`src/rtl/assoc_cache.sv`:
```
`default_nettype none
// ============================================================================
//  Module   : assoc_cache
//  Purpose  : 2-way set-associative, write-through, no-write-allocate data
//             cache with per-set LRU, burst refill and byte/half/word access.
//  Revision : 1.0
// ============================================================================
module assoc_cache #(
  parameter int ADDR_WIDTH  = 32,
  parameter int SETS        = 4,
  parameter int BLOCK_WORDS = 4
) (
  input  logic                  clk,
  input  logic                  rst,
  input  logic                  req_valid,
  output logic                  req_ready,
  input  logic                  req_we,
  input  logic [ADDR_WIDTH-1:0] req_addr,
  input  logic [1:0]            req_size,
  input  logic                  req_unsigned,
  input  logic [31:0]           req_wdata,
  output logic                  resp_valid,
  output logic [31:0]           resp_rdata,
  input  logic                  flush,
  output logic                  mem_rd_req,
  output logic                  mem_wr_req,
  output logic [ADDR_WIDTH-1:0] mem_addr,
  output logic [31:0]           mem_wdata,
  output logic [3:0]            mem_wstrb,
  input  logic                  mem_rvalid,
  input  logic [31:0]           mem_rdata,
  input  logic                  mem_wr_ack
);

  localparam int WW   = $clog2(BLOCK_WORDS);
  localparam int IDX  = $clog2(SETS);
  localparam int OFF  = WW + 2;
  localparam int TAGW = ADDR_WIDTH - OFF - IDX;

  typedef enum logic [2:0] {
    S_IDLE    = 3'd0,
    S_LOOKUP  = 3'd1,
    S_REFILL  = 3'd2,
    S_RESPOND = 3'd3,
    S_WRITE   = 3'd4
  } state_t;

  state_t                  state_q, state_d;
  logic [ADDR_WIDTH-1:0]   addr_q, addr_d;
  logic                    we_q, we_d;
  logic [1:0]              size_q, size_d;
  logic                    uns_q, uns_d;
  logic [31:0]             wdata_q, wdata_d;
  logic [WW-1:0]           cnt_q, cnt_d;
  logic [31:0]             buf_q [BLOCK_WORDS];
  logic [31:0]             buf_d [BLOCK_WORDS];
  logic [1:0][SETS-1:0]    valid_q, valid_d;
  logic [SETS-1:0]         lru_q, lru_d;
  logic                    resp_valid_q, resp_valid_d;
  logic [31:0]             resp_rdata_q, resp_rdata_d;
  logic                    mem_rd_req_q, mem_rd_req_d;
  logic                    mem_wr_req_q, mem_wr_req_d;
  logic [ADDR_WIDTH-1:0]   mem_addr_q, mem_addr_d;
  logic [31:0]             mem_wdata_q, mem_wdata_d;
  logic [3:0]              mem_wstrb_q, mem_wstrb_d;

  // Line storage carries no reset; valid bits alone qualify it.
  logic [TAGW-1:0]         tag_q  [2][SETS];
  logic [31:0]             data_q [2][SETS][BLOCK_WORDS];

  logic [IDX-1:0]  w_idx;
  logic [TAGW-1:0] w_tag;
  logic [WW-1:0]   w_word;
  logic            w_hit0, w_hit1, w_hit, w_hit_way, w_victim, w_last;
  logic            w_fill_en, w_st_en;
  logic [31:0]     w_hit_word, w_lane_data;
  logic [3:0]      w_strb;
  logic [31:0]     w_fill_line [BLOCK_WORDS];

  function automatic logic [31:0] load_ext(input logic [31:0] w, input logic [1:0] sz,
                                           input logic [1:0] a, input logic uns);
    logic [7:0]  b;
    logic [15:0] h;
    b = w[{a, 3'b000} +: 8];
    h = a[1] ? w[31:16] : w[15:0];
    case (sz)
      2'b00:   load_ext = {{24{~uns & b[7]}}, b};
      2'b01:   load_ext = {{16{~uns & h[15]}}, h};
      default: load_ext = w;
    endcase
  endfunction

  assign w_idx      = addr_q[OFF+IDX-1:OFF];
  assign w_tag      = addr_q[ADDR_WIDTH-1:OFF+IDX];
  assign w_word     = addr_q[OFF-1:2];
  assign w_hit0     = valid_q[0][w_idx] && (tag_q[0][w_idx] == w_tag);
  assign w_hit1     = valid_q[1][w_idx] && (tag_q[1][w_idx] == w_tag);
  assign w_hit      = w_hit0 | w_hit1;
  assign w_hit_way  = w_hit1;
  assign w_hit_word = data_q[w_hit_way][w_idx][w_word];
  // Prefer an empty way (way 0 when both are empty), else the LRU way.
  assign w_victim   = !valid_q[0][w_idx] ? 1'b0 :
                      !valid_q[1][w_idx] ? 1'b1 : lru_q[w_idx];
  assign w_last     = (cnt_q == WW'(BLOCK_WORDS - 1));
  assign w_fill_en  = (state_q == S_REFILL) && mem_rvalid && w_last;
  assign w_st_en    = (state_q == S_WRITE) && mem_wr_ack && w_hit;

  always_comb begin
    for (int k = 0; k < BLOCK_WORDS; k++) begin
      w_fill_line[k] = (k == BLOCK_WORDS - 1) ? mem_rdata : buf_q[k];
    end
  end

  always_comb begin
    w_strb      = 4'b1111;
    w_lane_data = wdata_q;
    case (size_q)
      2'b00: begin
        w_strb      = 4'b0001 << addr_q[1:0];
        w_lane_data = {24'b0, wdata_q[7:0]} << {addr_q[1:0], 3'b000};
      end
      2'b01: begin
        w_strb      = addr_q[1] ? 4'b1100 : 4'b0011;
        w_lane_data = addr_q[1] ? {wdata_q[15:0], 16'b0} : {16'b0, wdata_q[15:0]};
      end
      default: ;
    endcase
  end

  always_comb begin
    state_d      = state_q;
    addr_d       = addr_q;
    we_d         = we_q;
    size_d       = size_q;
    uns_d        = uns_q;
    wdata_d      = wdata_q;
    cnt_d        = cnt_q;
    buf_d        = buf_q;
    valid_d      = valid_q;
    lru_d        = lru_q;
    resp_valid_d = 1'b0;
    resp_rdata_d = resp_rdata_q;
    mem_rd_req_d = mem_rd_req_q;
    mem_wr_req_d = mem_wr_req_q;
    mem_addr_d   = mem_addr_q;
    mem_wdata_d  = mem_wdata_q;
    mem_wstrb_d  = mem_wstrb_q;
    case (state_q)
      S_IDLE: begin
        if (flush) begin
          valid_d = '0;
        end else if (req_valid) begin
          addr_d  = req_addr;
          we_d    = req_we;
          size_d  = req_size;
          uns_d   = req_unsigned;
          wdata_d = req_wdata;
          state_d = S_LOOKUP;
        end
      end
      S_LOOKUP: begin
        if (we_q) begin
          mem_wr_req_d = 1'b1;
          mem_addr_d   = {addr_q[ADDR_WIDTH-1:2], 2'b00};
          mem_wdata_d  = w_lane_data;
          mem_wstrb_d  = w_strb;
          state_d      = S_WRITE;
        end else if (w_hit) begin
          resp_valid_d  = 1'b1;
          resp_rdata_d  = load_ext(w_hit_word, size_q, addr_q[1:0], uns_q);
          lru_d[w_idx]  = ~w_hit_way;
          state_d       = S_RESPOND;
        end else begin
          mem_rd_req_d = 1'b1;
          mem_addr_d   = {addr_q[ADDR_WIDTH-1:OFF], {OFF{1'b0}}};
          cnt_d        = '0;
          state_d      = S_REFILL;
        end
      end
      S_REFILL: begin
        if (mem_rvalid) begin
          buf_d[cnt_q] = mem_rdata;
          cnt_d        = cnt_q + WW'(1);
          if (w_last) begin
            valid_d[w_victim][w_idx] = 1'b1;
            lru_d[w_idx]             = ~w_victim;
            mem_rd_req_d             = 1'b0;
            mem_addr_d               = '0;
            resp_valid_d             = 1'b1;
            resp_rdata_d = load_ext(w_fill_line[w_word], size_q, addr_q[1:0], uns_q);
            state_d      = S_RESPOND;
          end
        end
      end
      S_WRITE: begin
        if (mem_wr_ack) begin
          if (w_hit) lru_d[w_idx] = ~w_hit_way;
          mem_wr_req_d = 1'b0;
          mem_addr_d   = '0;
          mem_wdata_d  = '0;
          mem_wstrb_d  = '0;
          resp_valid_d = 1'b1;
          resp_rdata_d = '0;
          state_d      = S_RESPOND;
        end
      end
      S_RESPOND: begin
        resp_rdata_d = '0;
        state_d      = S_IDLE;
      end
      default: state_d = S_IDLE;
    endcase
  end

  always_ff @(posedge clk or posedge rst) begin
    if (rst) begin
      state_q      <= S_IDLE;
      addr_q       <= '0;
      we_q         <= 1'b0;
      size_q       <= '0;
      uns_q        <= 1'b0;
      wdata_q      <= '0;
      cnt_q        <= '0;
      buf_q        <= '{default: '0};
      valid_q      <= '0;
      lru_q        <= '0;
      resp_valid_q <= 1'b0;
      resp_rdata_q <= '0;
      mem_rd_req_q <= 1'b0;
      mem_wr_req_q <= 1'b0;
      mem_addr_q   <= '0;
      mem_wdata_q  <= '0;
      mem_wstrb_q  <= '0;
    end else begin
      state_q      <= state_d;
      addr_q       <= addr_d;
      we_q         <= we_d;
      size_q       <= size_d;
      uns_q        <= uns_d;
      wdata_q      <= wdata_d;
      cnt_q        <= cnt_d;
      buf_q        <= buf_d;
      valid_q      <= valid_d;
      lru_q        <= lru_d;
      resp_valid_q <= resp_valid_d;
      resp_rdata_q <= resp_rdata_d;
      mem_rd_req_q <= mem_rd_req_d;
      mem_wr_req_q <= mem_wr_req_d;
      mem_addr_q   <= mem_addr_d;
      mem_wdata_q  <= mem_wdata_d;
      mem_wstrb_q  <= mem_wstrb_d;
    end
  end

  // Store hits merge the already lane-shifted write data under the same strobes.
  always_ff @(posedge clk) begin
    if (w_fill_en) begin
      for (int k = 0; k < BLOCK_WORDS; k++) begin
        data_q[w_victim][w_idx][k] <= w_fill_line[k];
      end
      tag_q[w_victim][w_idx] <= w_tag;
    end else if (w_st_en) begin
      for (int b = 0; b < 4; b++) begin
        if (mem_wstrb_q[b]) data_q[w_hit_way][w_idx][w_word][8*b +: 8] <= mem_wdata_q[8*b +: 8];
      end
    end
  end

  assign req_ready  = (state_q == S_IDLE) && !flush;
  assign resp_valid = resp_valid_q;
  assign resp_rdata = resp_rdata_q;
  assign mem_rd_req = mem_rd_req_q;
  assign mem_wr_req = mem_wr_req_q;
  assign mem_addr   = mem_addr_q;
  assign mem_wdata  = mem_wdata_q;
  assign mem_wstrb  = mem_wstrb_q;

endmodule
`default_nettype wire

```
`config.mk`:
```
export PLATFORM = ihp-sg13g2
export DESIGN_NAME = assoc_cache
export DESIGN_NICKNAME = d
export VERILOG_FILES = /design/src/rtl/assoc_cache.sv
export SDC_FILE = /design/constraint.sdc
export NUM_CORES = 2
export LEC_CHECK = 0
export BUFFER_PORTS_ARGS = -buffer_cell sg13g2_buf_2
export CORE_ASPECT_RATIO = 0.75
export CORE_MARGIN = 20
export CORE_UTILIZATION = 35
export CTS_CLUSTER_DIAMETER = 120
export CTS_CLUSTER_SIZE = 8
export DETAILED_ROUTE_END_ITERATION = 7
export MAX_ROUTING_LAYER = Metal4
export PLACE_DENSITY = 0.61
export SETUP_SLACK_MARGIN = 0.02
export SLEW_MARGIN = 20
export SYNTH_ARGS = -nofsm -noshare
export SYNTH_HDL_FRONTEND = slang
export SYNTH_SLANG_ARGS = --single-unit
```
`constraint.sdc`:
```
create_clock -name clk -period 7.2 [get_ports clk]
set_input_delay 1.08 -clock clk [delete_from_list [all_inputs] [get_ports clk]]
set_output_delay 1.08 -clock clk [all_outputs]
set_load 0.005 [all_outputs]
```
`ihp-sg13g2_excerpts/config.mk`:
```
# Some lines of ihp-sg13g2/config.mk
# A value set with ?= is a default, which the design's own settings replace.
export DONT_USE_CELLS += \
sg13g2_lgcp_1 \
sg13g2_sighold \
sg13g2_slgcp_1 \
sg13g2_dfrbp_2
export MIN_ROUTING_LAYER    ?= Metal2
export MAX_ROUTING_LAYER    ?= Metal5
```
`ihp-sg13g2_excerpts/tech.lef`:
```
# Some lines of ihp-sg13g2/lef/sg13g2_tech.lef
LAYER Metal1
  TYPE ROUTING ;
  DIRECTION HORIZONTAL ;
  PITCH 0.42 ;
  WIDTH 0.16 ;
END Metal1
LAYER Metal2
  TYPE ROUTING ;
  DIRECTION VERTICAL ;
  PITCH 0.48 ;
  WIDTH 0.20 ;
END Metal2
LAYER Metal3
  TYPE ROUTING ;
  DIRECTION HORIZONTAL ;
  PITCH 0.42 ;
  WIDTH 0.20 ;
END Metal3
LAYER Metal4
  TYPE ROUTING ;
  DIRECTION VERTICAL ;
  PITCH 0.48 ;
  WIDTH 0.20 ;
END Metal4
LAYER Metal5
  TYPE ROUTING ;
  DIRECTION HORIZONTAL ;
  PITCH 0.42 ;
  WIDTH 0.20 ;
END Metal5
# Some lines of ihp-sg13g2/lef/sg13g2_stdcell.lef
SITE CoreSite
  CLASS CORE ;
  SIZE 0.48 BY 3.78 ;
END CoreSite
```
`ihp-sg13g2_excerpts/setRC.tcl`:
```
# Some lines of ihp-sg13g2/setRC.tcl
# Resistance in kohm and capacitance in pF, per um of wire. Final timing uses extracted values instead.
set_layer_rc -layer Metal2 -resistance 2.53519E-03 -capacitance 1.69121E-04
set_layer_rc -layer Metal3 -resistance 1.54329E-03 -capacitance 1.82832E-04
set_layer_rc -layer Metal4 -resistance 6.31424E-04 -capacitance 1.66454E-04
set_layer_rc -layer Metal5 -resistance 6.84051E-04 -capacitance 8.57431E-05
set_wire_rc -signal -resistance 2.07259E-03 -capacitance 1.73072E-04
set_wire_rc -clock -resistance 2.48603E-03 -capacitance 1.44812E-04
```
`ihp-sg13g2_excerpts/cells.lib`:
```
/* An excerpt, not the whole library; the values are those that the flow read. It holds, for a
   selection of cell families, the type with the most total area after synthesis. Some cells of the
   worst setup path after layout are included. Delay tables are given for some arcs of that path.
   Further tables are examples, with their first few index points only. Everything else is left out.
   */
/* ihp-sg13g2/lib/sg13g2_stdcell_typ_1p20V_25C.lib */
library (sg13g2_stdcell_typ_1p20V_25C) {
  delay_model : table_lookup;
  capacitive_load_unit (1,pf);
  leakage_power_unit : "1pW";
  time_unit : "1ns";
  voltage_unit : "1V";
  nom_temperature : 25;
  nom_voltage : 1.2;
  operating_conditions (sg13g2_stdcell_typ_1p20V_25C) {
    process : 1;
    temperature : 25;
    voltage : 1.2;
  }
  lu_table_template (TIMING_DELAY_7x7ds1) {
    variable_1 : input_net_transition;
    variable_2 : total_output_net_capacitance;
  }
  power_lut_template (passive_POWER_7x1ds1) {
    variable_1 : input_transition_time;
  }
  cell (sg13g2_a21oi_2) {
    area : 14.5152;
    cell_leakage_power : 228.946;
    pin (Y) {
      direction : "output";
      function : "!((A1*A2)+B1)";
    }
    pin (A1) {
      direction : "input";
      capacitance : 0.00581304;
      rise_capacitance : 0.00575811;
      fall_capacitance : 0.00586796;
    }
    pin (A2) {
      direction : "input";
      capacitance : 0.00608028;
      rise_capacitance : 0.00617136;
      fall_capacitance : 0.0059892;
    }
    pin (B1) {
      direction : "input";
      capacitance : 0.00564011;
      rise_capacitance : 0.00578165;
      fall_capacitance : 0.00549856;
    }
  }
  cell (sg13g2_buf_8) {
    area : 23.5872;
    cell_leakage_power : 692.69;
    pin (X) {
      direction : "output";
      function : "A";
    }
    pin (A) {
      direction : "input";
      capacitance : 0.00856578;
      rise_capacitance : 0.00870885;
      fall_capacitance : 0.00842272;
    }
  }
  cell (sg13g2_dfrbpq_1) {
    area : 48.9888;
    cell_leakage_power : 510.516;
    pin (Q) {
      direction : "output";
      function : "IQ";
    }
    pin (CLK) {
      direction : "input";
      capacitance : 0.00276968;
      rise_capacitance : 0.00296935;
      fall_capacitance : 0.00253673;
      internal_power () {
        rise_power (passive_POWER_7x1ds1) {
          index_1 ("0.0186, 0.0966, 0.174");
          values ( \
            "0.0110468, 0.0106605, 0.0106869" \
          );
        }
      }
    }
    pin (D) {
      direction : "input";
      capacitance : 0.00141962;
      rise_capacitance : 0.00140953;
      fall_capacitance : 0.00142972;
    }
    pin (RESET_B) {
      direction : "input";
      capacitance : 0.00508666;
      rise_capacitance : 0.00509659;
      fall_capacitance : 0.00507838;
    }
    ff (IQ,IQN) {
      clear : "RESET_B'";
      clocked_on : "CLK";
      next_state : "D";
    }
  }
  cell (sg13g2_inv_1) {
    area : 5.4432;
    pin (Y) {
      direction : "output";
      function : "!(A)";
      timing () {
        related_pin : "A";
        timing_sense : negative_unate;
        timing_type : combinational;
        cell_fall (TIMING_DELAY_7x7ds1) {
          index_1 ("0.0186, 0.0966, 0.174, 0.3294, 0.6408, 1.263, 2.5074");
          index_2 ("0.001, 0.0234, 0.039, 0.0648, 0.108, 0.18, 0.3");
          values ( \
            "0.0198838, 0.0721482, 0.106608, 0.163526, 0.258838, 0.417664, 0.68239", \
            "0.0396842, 0.11785, 0.155482, 0.21366, 0.309006, 0.467732, 0.732414", \
            "0.0504068, 0.151895, 0.196172, 0.259858, 0.357974, 0.517016, 0.781368", \
            "0.0639681, 0.20284, 0.259958, 0.33725, 0.447722, 0.613551, 0.87889", \
            "0.0825663, 0.278092, 0.355484, 0.457674, 0.59548, 0.788178, 1.07181", \
            "0.10692, 0.382434, 0.493138, 0.633677, 0.820791, 1.06594, 1.40599", \
            "0.138582, 0.518518, 0.678865, 0.883179, 1.1421, 1.4823, 1.92415" \
          );
        }
      }
    }
    pin (A) {
      direction : "input";
      capacitance : 0.00286745;
      rise_capacitance : 0.0029192;
      fall_capacitance : 0.00281571;
    }
  }
  cell (sg13g2_mux2_1) {
    area : 18.144;
    cell_leakage_power : 246.339;
    pin (X) {
      direction : "output";
      function : "(!S*A0)+(S*A1)";
    }
    pin (A0) {
      direction : "input";
      capacitance : 0.00278055;
      rise_capacitance : 0.00282301;
      fall_capacitance : 0.00273808;
    }
    pin (A1) {
      direction : "input";
      capacitance : 0.00288461;
      rise_capacitance : 0.0029269;
      fall_capacitance : 0.00284232;
    }
    pin (S) {
      direction : "input";
      capacitance : 0.00505031;
      rise_capacitance : 0.00509659;
      fall_capacitance : 0.00500403;
    }
  }
  cell (sg13g2_nor2b_1) {
    area : 9.072;
    cell_leakage_power : 130.258;
    pin (Y) {
      direction : "output";
      function : "!(A+!B_N)";
    }
    pin (A) {
      direction : "input";
      capacitance : 0.00292348;
      rise_capacitance : 0.00299738;
      fall_capacitance : 0.00284958;
    }
    pin (B_N) {
      direction : "input";
      capacitance : 0.00226593;
      rise_capacitance : 0.00229613;
      fall_capacitance : 0.00223574;
    }
  }
  cell (sg13g2_o21ai_1) {
    area : 9.072;
    pin (Y) {
      direction : "output";
      function : "!((A1+A2)*B1)";
      timing () {
        related_pin : "A2";
        timing_sense : negative_unate;
        timing_type : combinational;
        cell_rise (TIMING_DELAY_7x7ds1) {
          index_1 ("0.0186, 0.0966, 0.174, 0.3294, 0.6408, 1.263, 2.5074");
          index_2 ("0.001, 0.0234, 0.039, 0.0648, 0.108, 0.18, 0.3");
          values ( \
            "0.0584838, 0.216364, 0.323736, 0.501108, 0.797254, 1.29094, 2.11355", \
            "0.0878974, 0.251992, 0.359716, 0.537206, 0.834034, 1.32767, 2.1505", \
            "0.108542, 0.286795, 0.394957, 0.572486, 0.869307, 1.3633, 2.186", \
            "0.138326, 0.351492, 0.466028, 0.646014, 0.942668, 1.43697, 2.25916", \
            "0.182284, 0.454787, 0.590403, 0.787454, 1.09313, 1.58775, 2.4096", \
            "0.246029, 0.602823, 0.773941, 1.01491, 1.36082, 1.8818, 2.7062", \
            "0.341258, 0.812032, 1.03885, 1.34698, 1.78162, 2.39048, 3.28783" \
          );
        }
      }
    }
    pin (A1) {
      direction : "input";
      capacitance : 0.00337155;
      rise_capacitance : 0.00346418;
      fall_capacitance : 0.00327892;
    }
    pin (A2) {
      direction : "input";
      capacitance : 0.0033406;
      rise_capacitance : 0.00352754;
      fall_capacitance : 0.00315366;
    }
    pin (B1) {
      direction : "input";
      capacitance : 0.00320963;
      rise_capacitance : 0.00329962;
      fall_capacitance : 0.00311964;
    }
  }
}
```
# After elaboration in Yosys (flattened, before gate mapping)
# Memories as Yosys holds them, arrays and structs flattened.
# Index checks and enable logic that the tools add are counted.
[totals] reg_bits=316 mem_bits_rw=1232 input_bits=106 elab_cells=6388 n_memories=2
[op_classes] add_sub_neg=1 order_cmp=10 eq_ne=19 n_shift=4 n_mux=3215 n_bitwise=3085 reduce_logical=31
[mem_list] memory="data_q" depth=2 word_bits=512 read_ports=1 rd_clocked_by_memory_dff=0 write_ports=1 line_no="69" rtl="logic [31:0] data_q [2][SETS][BLOCK_WORDS];"
[mem_list] memory="tag_q" depth=2 word_bits=104 read_ports=2 rd_clocked_by_memory_dff=0 write_ports=1 line_no="68" rtl="logic [TAGW-1:0] tag_q [2][SETS];"
[op_table] op="two-way mux 512 bit" count=10
[op_table] op="two-way mux 1 bit" count=3104
[op_table] op="OR 1 bit" count=3073
[op_table] op="demux 128 bit (select 2 bit)" count=8
[op_table] op="two-way mux 128 bit" count=7
[op_table] op="two-way mux 32 bit" count=18
[op_table] op="OR reduction 512 bit" count=1
[op_table] op="demux 32 bit (select 2 bit)" count=5
[op_table] op="binary-select mux 128 bit (select 2 bit)" count=1
[op_table] op="one-hot mux 32 bit (2 select lines)" count=4
[op_table] op="two-way mux 26 bit" count=5
[op_table] op="binary-select mux 32 bit (select 2 bit)" count=2
[op_table] op="bitwise mux 128 bit" count=1
[op_table] op="one-hot mux 32 bit (4 select lines)" count=1
[op_table] op="binary-select mux 26 bit (select 2 bit)" count=2
[op_table] op="two-way mux 104 bit" count=1
[op_table] op="two-way mux 96 bit" count=1
[op_table] op="one-hot mux 32 bit (3 select lines)" count=1
[op_table] op="two-way mux 64 bit" count=1
[op_table] op="variable part select 32 x 6 -> 8 bit" count=2
[op_table] op="demux 26 bit (select 2 bit)" count=1
[op_table] op="equality test 26 bit" count=2
[op_table] op="two-way mux 16 bit" count=3
[op_table] op="two-way mux 4 bit" count=9
[op_table] op="47 further kinds" count=102

# Longest topological paths before layout
# An unclocked memory read counts as a cell.
[depth] ltp_word=19 mapped_depth=18

# Worst setup path before layout
# Ideal clock, no wire load.
[synth_path] kind="input to register" from="input mem_rdata[15]" to="register resp_rdata_q[17] (netlist: resp_rdata[17])" setup_time_ps=126 t_arrival_ps=2192 t_required_ps=7074 path_slack_ps=4882 path_stages=12 n_path_buf=3 path_cell_list="buf_1 mux4_1 mux2_1 nand2_1 o21ai_1 nand2_1 o21ai_1 and3_1 a221oi_1 buf_2 buf_4 nand3_1"
[synth_via] elab_chain_len=9
[synth_rtl] item="from (decl)" line_no="31" rtl="input logic [31:0] mem_rdata,"
[synth_rtl] item="binary-select mux 32 bit (select 2 bit) *" line_no="190" rtl="resp_rdata_d = load_ext(w_fill_line[w_word], size_q, addr_q[1:0], uns_q);"
[synth_rtl] item="two-way mux 32 bit (not written as such) * (2 in series)" line_no="190"
[synth_rtl] item="variable part select 32 x 6 -> 8 bit or two-way mux 16 bit (tied branches)" line_no="84, 85"
[synth_rtl] item="bitwise AND 1 bit (on tied branches)" line_no="87, 88"
[synth_rtl] item="one-hot mux 32 bit (2 select lines) *" line_no="86" rtl="case (sz)"
[synth_rtl] item="two-way mux 32 bit *" line_no="184" rtl="if (w_last) begin"
[synth_rtl] item="two-way mux 32 bit *" line_no="181" rtl="if (mem_rvalid) begin"
[synth_rtl] item="one-hot mux 32 bit (4 select lines) *" line_no="148" rtl="case (state_q)"
[synth_rtl] item="to (signal assigned)" line_no="246" rtl="resp_rdata_q <= resp_rdata_d;"
[synth_rtl] item="to (decl)" line_no="60" rtl="logic [31:0] resp_rdata_q, resp_rdata_d;"
# Every way passes the cells marked *; elsewhere a longest branch is shown, timed or not. The select of a mux whose other input is x is not followed.
# A chain may end at the register's enable or synchronous reset.

# Worst setup path after layout
[layout_path] from="register addr_q[4]" to="memory data_q[1][132] (netlist bit)"
[layout_via] elab_chain_len=16
[layout_rtl] item="from (decl)" line_no="49" rtl="logic [ADDR_WIDTH-1:0] addr_q, addr_d;"
[layout_rtl] item="from (signal assigned)" line_no="236" rtl="addr_q <= addr_d;"
[layout_rtl] item="NOT 2 -> 3 bit (not written as such)"
[layout_rtl] item="binary-select mux 26 bit (select 2 bit) (on tied branches)" line_no="96, 97"
[layout_rtl] item="two-way mux 26 bit (on tied branches) (2 in series)" line_no="96, 97"
[layout_rtl] item="equality test 26 bit (on tied branches)" line_no="96, 97"
[layout_rtl] item="logical AND 1 bit (on tied branches)" line_no="96, 97"
[layout_rtl] item="OR 1 bit" line_no="98" rtl="assign w_hit = w_hit0 | w_hit1;"
[layout_rtl] item="logical AND 1 bit" line_no="106" rtl="assign w_st_en = (state_q == S_WRITE) && mem_wr_ack && w_hit;"
[layout_rtl] item="two-way mux 1 bit" line_no="262" rtl="end else if (w_st_en) begin"
[layout_rtl] item="two-way mux 1 bit" line_no="257" rtl="if (w_fill_en) begin"
[layout_rtl] item="two-way mux 512 bit (not written as such)" line_no="264" rtl="if (mem_wstrb_q[b]) data_q[w_hit_way][w_idx][w_word][8*b +: 8] <= mem_wdata_q[8*b +: 8];"
[layout_rtl] item="OR 1 bit (no source line) (3 in series)"
[layout_rtl] item="OR reduction 512 bit (no source line)"
[layout_rtl] item="two-way mux 512 bit (no source line) or two-way mux 1 bit (tied branches)"
[layout_rtl] item="to (decl)" line_no="69"
# Several ways; a longest one is shown, not always the timed one. The select of a mux whose other input is x is not followed.

# Cells and area after synthesis, for the excerpt's cell types
[synth_cell_usage] lib_cell="dfrbpq_1" count=1514 area_um2=74169.0
[synth_cell_usage] lib_cell="mux2_1" count=1498 area_um2=27179.7
[synth_cell_usage] lib_cell="a21oi_2" count=348 area_um2=5051.3
[synth_cell_usage] lib_cell="buf_8" count=126 area_um2=2972.0
[synth_cell_usage] lib_cell="nor2b_1" count=165 area_um2=1496.9
[synth_cell_usage] lib_cell="o21ai_1" count=84 area_um2=762.0
[synth_cell_usage] lib_cell="inv_1" count=40 area_um2=217.7
[synth_cell_usage] lib_cell="other types (33)" count=2366 area_um2=34427.9
[synth_cell_usage] lib_cell="all cells" count=6141 area_um2=146276.6

# Slew, load and delay along the final worst setup path
# Loads are pin plus wire capacitance. Wire resistance can move a delay away from a plain table lookup.
[layout_launch] kind="register to register" launch_clk_at_ns=0.4004
[layout_arcs] lib_cell="dfrbpq_1" pins="CLK -> Q" edges="rise -> rise" input_wire_delay_ns=0.0000 input_slew_ns=0.0245 fanout=7 load_cap_pF=0.0509 cell_delay_ns=0.3004 out_arrival_ns=0.7008
[layout_arcs] lib_cell="buf_1" pins="A -> X" edges="rise -> rise" input_wire_delay_ns=0.0005 input_slew_ns=0.2104 fanout=8 load_cap_pF=0.0510 cell_delay_ns=0.2548 out_arrival_ns=0.9561
[layout_arcs] lib_cell="buf_2" pins="A -> X" edges="rise -> rise" input_wire_delay_ns=0.0007 input_slew_ns=0.2127 fanout=8 load_cap_pF=0.0751 cell_delay_ns=0.2383 out_arrival_ns=1.1952
[layout_arcs] lib_cell="buf_1" pins="A -> X" edges="rise -> rise" input_wire_delay_ns=0.0013 input_slew_ns=0.1593 fanout=3 load_cap_pF=0.0172 cell_delay_ns=0.1481 out_arrival_ns=1.3445
[layout_arcs] lib_cell="buf_1" pins="A -> X" edges="rise -> rise" input_wire_delay_ns=0.0002 input_slew_ns=0.0798 fanout=8 load_cap_pF=0.0563 cell_delay_ns=0.2328 out_arrival_ns=1.5775
[layout_arcs] lib_cell="buf_1" pins="A -> X" edges="rise -> rise" input_wire_delay_ns=0.0020 input_slew_ns=0.2338 fanout=8 load_cap_pF=0.0610 cell_delay_ns=0.2869 out_arrival_ns=1.8664
[layout_arcs] lib_cell="mux4_1" pins="S0 -> X" edges="rise -> rise" input_wire_delay_ns=0.0018 input_slew_ns=0.2528 fanout=2 load_cap_pF=0.0105 cell_delay_ns=0.2454 out_arrival_ns=2.1136
[layout_arcs] lib_cell="inv_1" pins="A -> Y" edges="rise -> fall" input_wire_delay_ns=0.0001 input_slew_ns=0.0659 fanout=1 load_cap_pF=0.0090 cell_delay_ns=0.0561 out_arrival_ns=2.1697
[layout_arcs] lib_cell="a221oi_1" pins="C1 -> Y" edges="fall -> rise" input_wire_delay_ns=0.0001 input_slew_ns=0.0415 fanout=2 load_cap_pF=0.0109 cell_delay_ns=0.1434 out_arrival_ns=2.3133
[layout_arcs] lib_cell="and4_1" pins="B -> X" edges="rise -> rise" input_wire_delay_ns=0.0001 input_slew_ns=0.2044 fanout=1 load_cap_pF=0.0049 cell_delay_ns=0.2026 out_arrival_ns=2.5160
[layout_arcs] lib_cell="nand3_1" pins="B -> Y" edges="rise -> fall" input_wire_delay_ns=0.0000 input_slew_ns=0.0504 fanout=7 load_cap_pF=0.0436 cell_delay_ns=0.3223 out_arrival_ns=2.8384
[layout_arcs] lib_cell="o21ai_1" pins="A2 -> Y" edges="fall -> rise" input_wire_delay_ns=0.0012 input_slew_ns=0.3760 fanout=4 load_cap_pF=0.0394 cell_delay_ns=0.4873 out_arrival_ns=3.3268
[layout_arcs] lib_cell="buf_1" pins="A -> X" edges="rise -> rise" input_wire_delay_ns=0.0010 input_slew_ns=0.4376 fanout=7 load_cap_pF=0.0484 cell_delay_ns=0.2873 out_arrival_ns=3.6151
[layout_arcs] lib_cell="buf_1" pins="A -> X" edges="rise -> rise" input_wire_delay_ns=0.0007 input_slew_ns=0.2030 fanout=5 load_cap_pF=0.0405 cell_delay_ns=0.2238 out_arrival_ns=3.8395
[layout_arcs] lib_cell="buf_1" pins="A -> X" edges="rise -> rise" input_wire_delay_ns=0.0010 input_slew_ns=0.1708 fanout=8 load_cap_pF=0.0411 cell_delay_ns=0.2190 out_arrival_ns=4.0596
[layout_arcs] lib_cell="buf_1" pins="A -> X" edges="rise -> rise" input_wire_delay_ns=0.0005 input_slew_ns=0.1728 fanout=8 load_cap_pF=0.0450 cell_delay_ns=0.2302 out_arrival_ns=4.2903
[layout_arcs] lib_cell="a21oi_1" pins="A1 -> Y" edges="rise -> fall" input_wire_delay_ns=0.0007 input_slew_ns=0.1884 fanout=2 load_cap_pF=0.0144 cell_delay_ns=0.1666 out_arrival_ns=4.4576
[layout_arcs] lib_cell="nor2_1" pins="B -> Y" edges="fall -> rise" input_wire_delay_ns=0.0002 input_slew_ns=0.1253 fanout=8 load_cap_pF=0.0959 cell_delay_ns=0.6296 out_arrival_ns=5.0874
[layout_arcs] lib_cell="mux2_1" pins="S -> X" edges="rise -> fall" input_wire_delay_ns=0.0082 input_slew_ns=0.7892 fanout=1 load_cap_pF=0.0043 cell_delay_ns=0.2928 out_arrival_ns=5.3884
[layout_path_end] t_arrival_ns=5.3884 t_required_ns=7.4838 path_slack_ns=2.0953

==> flow_metrics.env <==
export IMPL_drv_slew=0
export IMPL_fin_crit_sh=0.7090
export IMPL_fillers=24380
export IMPL_die_w_um=786.5
export IMPL_viasPerCell=6.885
export IMPL_wl_per_cell_um=47.94
export IMPL_placementRows=147
export IMPL_setup_tns_ns=0
export IMPL_grt_pass1_vias=55720
export IMPL_combPwrFrac=0.330
export IMPL_synth_warnings=1
export IMPL_drive_gt1_frac=0.1151
export IMPL_grt_max_degree=9
export IMPL_synthCells=6141
export IMPL_cts_resized=0
export IMPL_clockBufferDepth=4
export IMPL_drt_iter0_drc=2982
export IMPL_pwr_share_clk=0.198
export IMPL_path_clk_slew_ns=0.02
export IMPL_synth_most_common_cell="dfrbpq_1"
export IMPL_power_density_nw_per_um2=229.3
export IMPL_cts_sinks=1514
export IMPL_dpl_worst_slack_ns=2.258
export IMPL_ios=210
export IMPL_hp_class="flip-flop to flip-flop"
export IMPL_cp_common_cell="buf_1"
export IMPL_holdBufCountCts=0
export IMPL_p_leak_uw=16.84
export IMPL_drv_fanout=0
export IMPL_synth_commonest_cells="dfrbpq_1 (1514), mux2_1 (1498), a21oi_1 (535)"
export IMPL_syn_to_final_growth_pct=10.88
export IMPL_synthesis_area_um2=146300
export IMPL_ys_types=40
export IMPL_p_total_uw=37190
export IMPL_required_ns=7.48
export IMPL_gp_congestion=0.6710
export IMPL_grt_pass1_wl_mm=505.7
export IMPL_regArea_um2=74170
export IMPL_routed_wl_mm=364.7
export IMPL_critPathArrivalTime_ns=5.39
export IMPL_ir_drop_uv=4254
export IMPL_outcome="finished, final reports clean"
export IMPL_crit_buf_inv=10
export IMPL_cts_root_buf="buf_16"
export IMPL_synthFlopType="dfrbpq_1"
export IMPL_crit_path_start_kind="flip-flop"
export IMPL_cts_htree_levels=5
export IMPL_fmaxAchievable_ghz=0.1959
export IMPL_dp_hpwl_mm=289.1
export IMPL_post_route_min_period_ns=5.105
export IMPL_gr_total_overflow=0
export IMPL_antenna_found_initial=9
export IMPL_multi_input_area_um2=62120
export IMPL_syn_area_per_cell_um2=23.82
export IMPL_initial_core_util=0.3529
export IMPL_relSlewSlack=0.4232
export IMPL_internal_power_uw=26750
export IMPL_grt_usage=0.1318
export IMPL_max_cap_viol_count=0
export IMPL_synth_top_area_share=0.5070
export IMPL_hold_viol_final=0
export IMPL_die_area_um2=471800
export IMPL_die_y_um=599.9
export IMPL_ys_ff_latch=1514
export IMPL_cp_top_family="buffers and inverters"
export IMPL_nWellTaps=0
export IMPL_coreArea_um2=414500
export IMPL_cts_setup_buffers=0
export IMPL_cp_slowest_cell="nor2_1"
export IMPL_layout_nets=7708
export IMPL_cts_tree="built"
export IMPL_synth_area_leaders="dfrbpq_1 (51%), mux2_1 (19%), mux4_1 (10%)"
export IMPL_worst_slew_pin_slew_ns=1.446
export IMPL_p_seq_frac=0.472
export IMPL_drc=0
export IMPL_numPortBuffers=207
export IMPL_finalSetupViolations=0
export IMPL_yosysSeqAreaShare=0.5070
export IMPL_path_class="flip-flop to flip-flop"
export IMPL_worst_slack_ns=2.095
export IMPL_fin_worst_skew_ns=0.02283
export IMPL_num_vias=52370
export IMPL_max_stage_delay_ns=0.63
export IMPL_drtPass1Iterations=5
export IMPL_yosys_area_top_type="dfrbpq_1"
export IMPL_ant_nets=0
export IMPL_numCtsBuffers=231
export IMPL_fin_util=0.3913
export IMPL_p_switching_uw=10420
export IMPL_crit_chain="buf_1, buf_2, buf_1, buf_1, buf_1, mux4_1, inv_1, a221oi_1, and4_1, nand3_1, o21ai_1, buf_1, buf_1, buf_1, buf_1, a21oi_1, nor2_1, mux2_1"
export IMPL_regToRegSetupSlack_ns=2.10
export IMPL_rsz0062_at_grt="false"
export IMPL_power_switching_share=0.2802
export IMPL_critPathMaxFanout=8
export IMPL_insertion_delay_ns=0.42
export IMPL_worst_setup_path_end_kind="flip-flop"
## cell usage in the layout, fill, tap and decap left out, types with 3 or more instances in the layout
cell type  synthesis  routed
and4_1             4       4
xor2_1             6       6
nand2_1          151     151
nand3b_1           7       7
tiehi              1    1232
mux4_1           388     388
a21oi_2          348     348
a21oi_1          535     535
nand4_1           30      30
and2_1            14      14
nor2_1           117     117
or2_1             14      14
buf_1            356     576
nand2b_1          13      13
nor3_2            50      50
buf_2            108     210
or3_1             10      10
nor4_1             3       3
dfrbpq_1        1514    1514
buf_16            10     234
nor2b_1          165     165
a21o_1            33      33
nand3_1           60      60
a221oi_1           6       6
and3_1            55      55
or4_1              3       3
inv_1             40      41
nor3_1            11      11
o21ai_1           84      84
a22oi_1          106     106
mux2_1          1498    1498
nor2_2            28      28
xnor2_1           51      51
## per-layer routing
metal   wire length, um  global-route usage  vias to the layer above
Metal2           166100              0.2002                    25490
Metal1                -                   -                    25570
Metal3           187000              0.1798                     1309
Metal4            11590            0.004254                        0
Metal5                0                   -                        -
## power groups by stage
stage | clock (uW) | combinational, uW | sequential [uW]
6_report | 7360 | 12300 | 17600
4_1_cts | 7330 | 12200 | 17600
2_1_floorplan | 0 | 9510 | 16600
5_1_grt | 7630 | 13100 | 17800
3_3_place_gp | 0 | 12000 | 17600
3_5_place_dp | 0 | 12100 | 17700
## worst paths after layout
| path | start | endpoint | cells past startpoint |
|---|---|---|---|
| worst max register to register | addr_q[4] | data_q[1][132] | 18 |
| worst min-delay path | valid_q[5] | valid_q[5] | 2 |
| min in group asynchronous | rst | mem_addr[27] | 2 |
| worst min register to register | valid_q[5] | valid_q[5] | 2 |
| max in group asynchronous | rst | buf_q[108] | 8 |
| worst max-delay path | addr_q[4] | data_q[1][132] | 18 |
## flip-flops by register name, indices dropped and copies added, names as in the netlist, 2 cells and up
name,count
data_q,1024
cnt_q,2
mem_wdata,32
mem_addr,30
state_q,3
size_q,2
addr_q,32
resp_rdata,32
wdata_q,32
tag_q,208
buf_q,96
lru_q,4
mem_wstrb,4
valid_q,8
## kinds of logic after synthesis
| group | count (synthesis) | synth area share |
|---|---|---|
| DFF | 1514 | 0.5070 |
| AOI/OAI and AO/OA | 1112 | 0.08424 |
| and+or+nand+nor | 738 | 0.04785 |
| other | 2 | 0.00009923 |
| muxes | 1886 | 0.2869 |
| buffers and inverters | 832 | 0.06822 |
| xor gates and xnor gates | 57 | 0.005656 |
## metrics by stage
step / hold slack, ns / area, um^2 / instances
6_report: 0.2805 / 162200 / 7606
5_1_grt: 0.2929 / 162200 / 7606
4_1_cts: 0.2830 / 162200 / 7604
3_5_place_dp: 0.2759 / 151600 / 7369
3_3_place_gp: 0.2722 / 151600 / 7369
2_1_floorplan: 0.2613 / 155200 / 7373
## layout make-up
type | count | area share
Timing Repair Buffer | 786 | 0.03752
Tie cell | 1234 | 0.05522
Inverter | 42 | 0.001432
Sequential cell | 1514 | 0.4573
Multi-Input combinational cell | 3793 | 0.3830
Clock inverter | 1 | 0.00003356
Clock buffer | 234 | 0.06544
Antenna cell | 2 | 0.00006712
## tightest hold or removal path: cells and delay by family (launching register included)
family           cells  cell delay, ns
AND/OR/NAND/NOR      1            0.03
AO/OA/AOI/OAI        1            0.04
flip-flops           1            0.17
No activity file was read; power rests on OpenSTA's default activity.
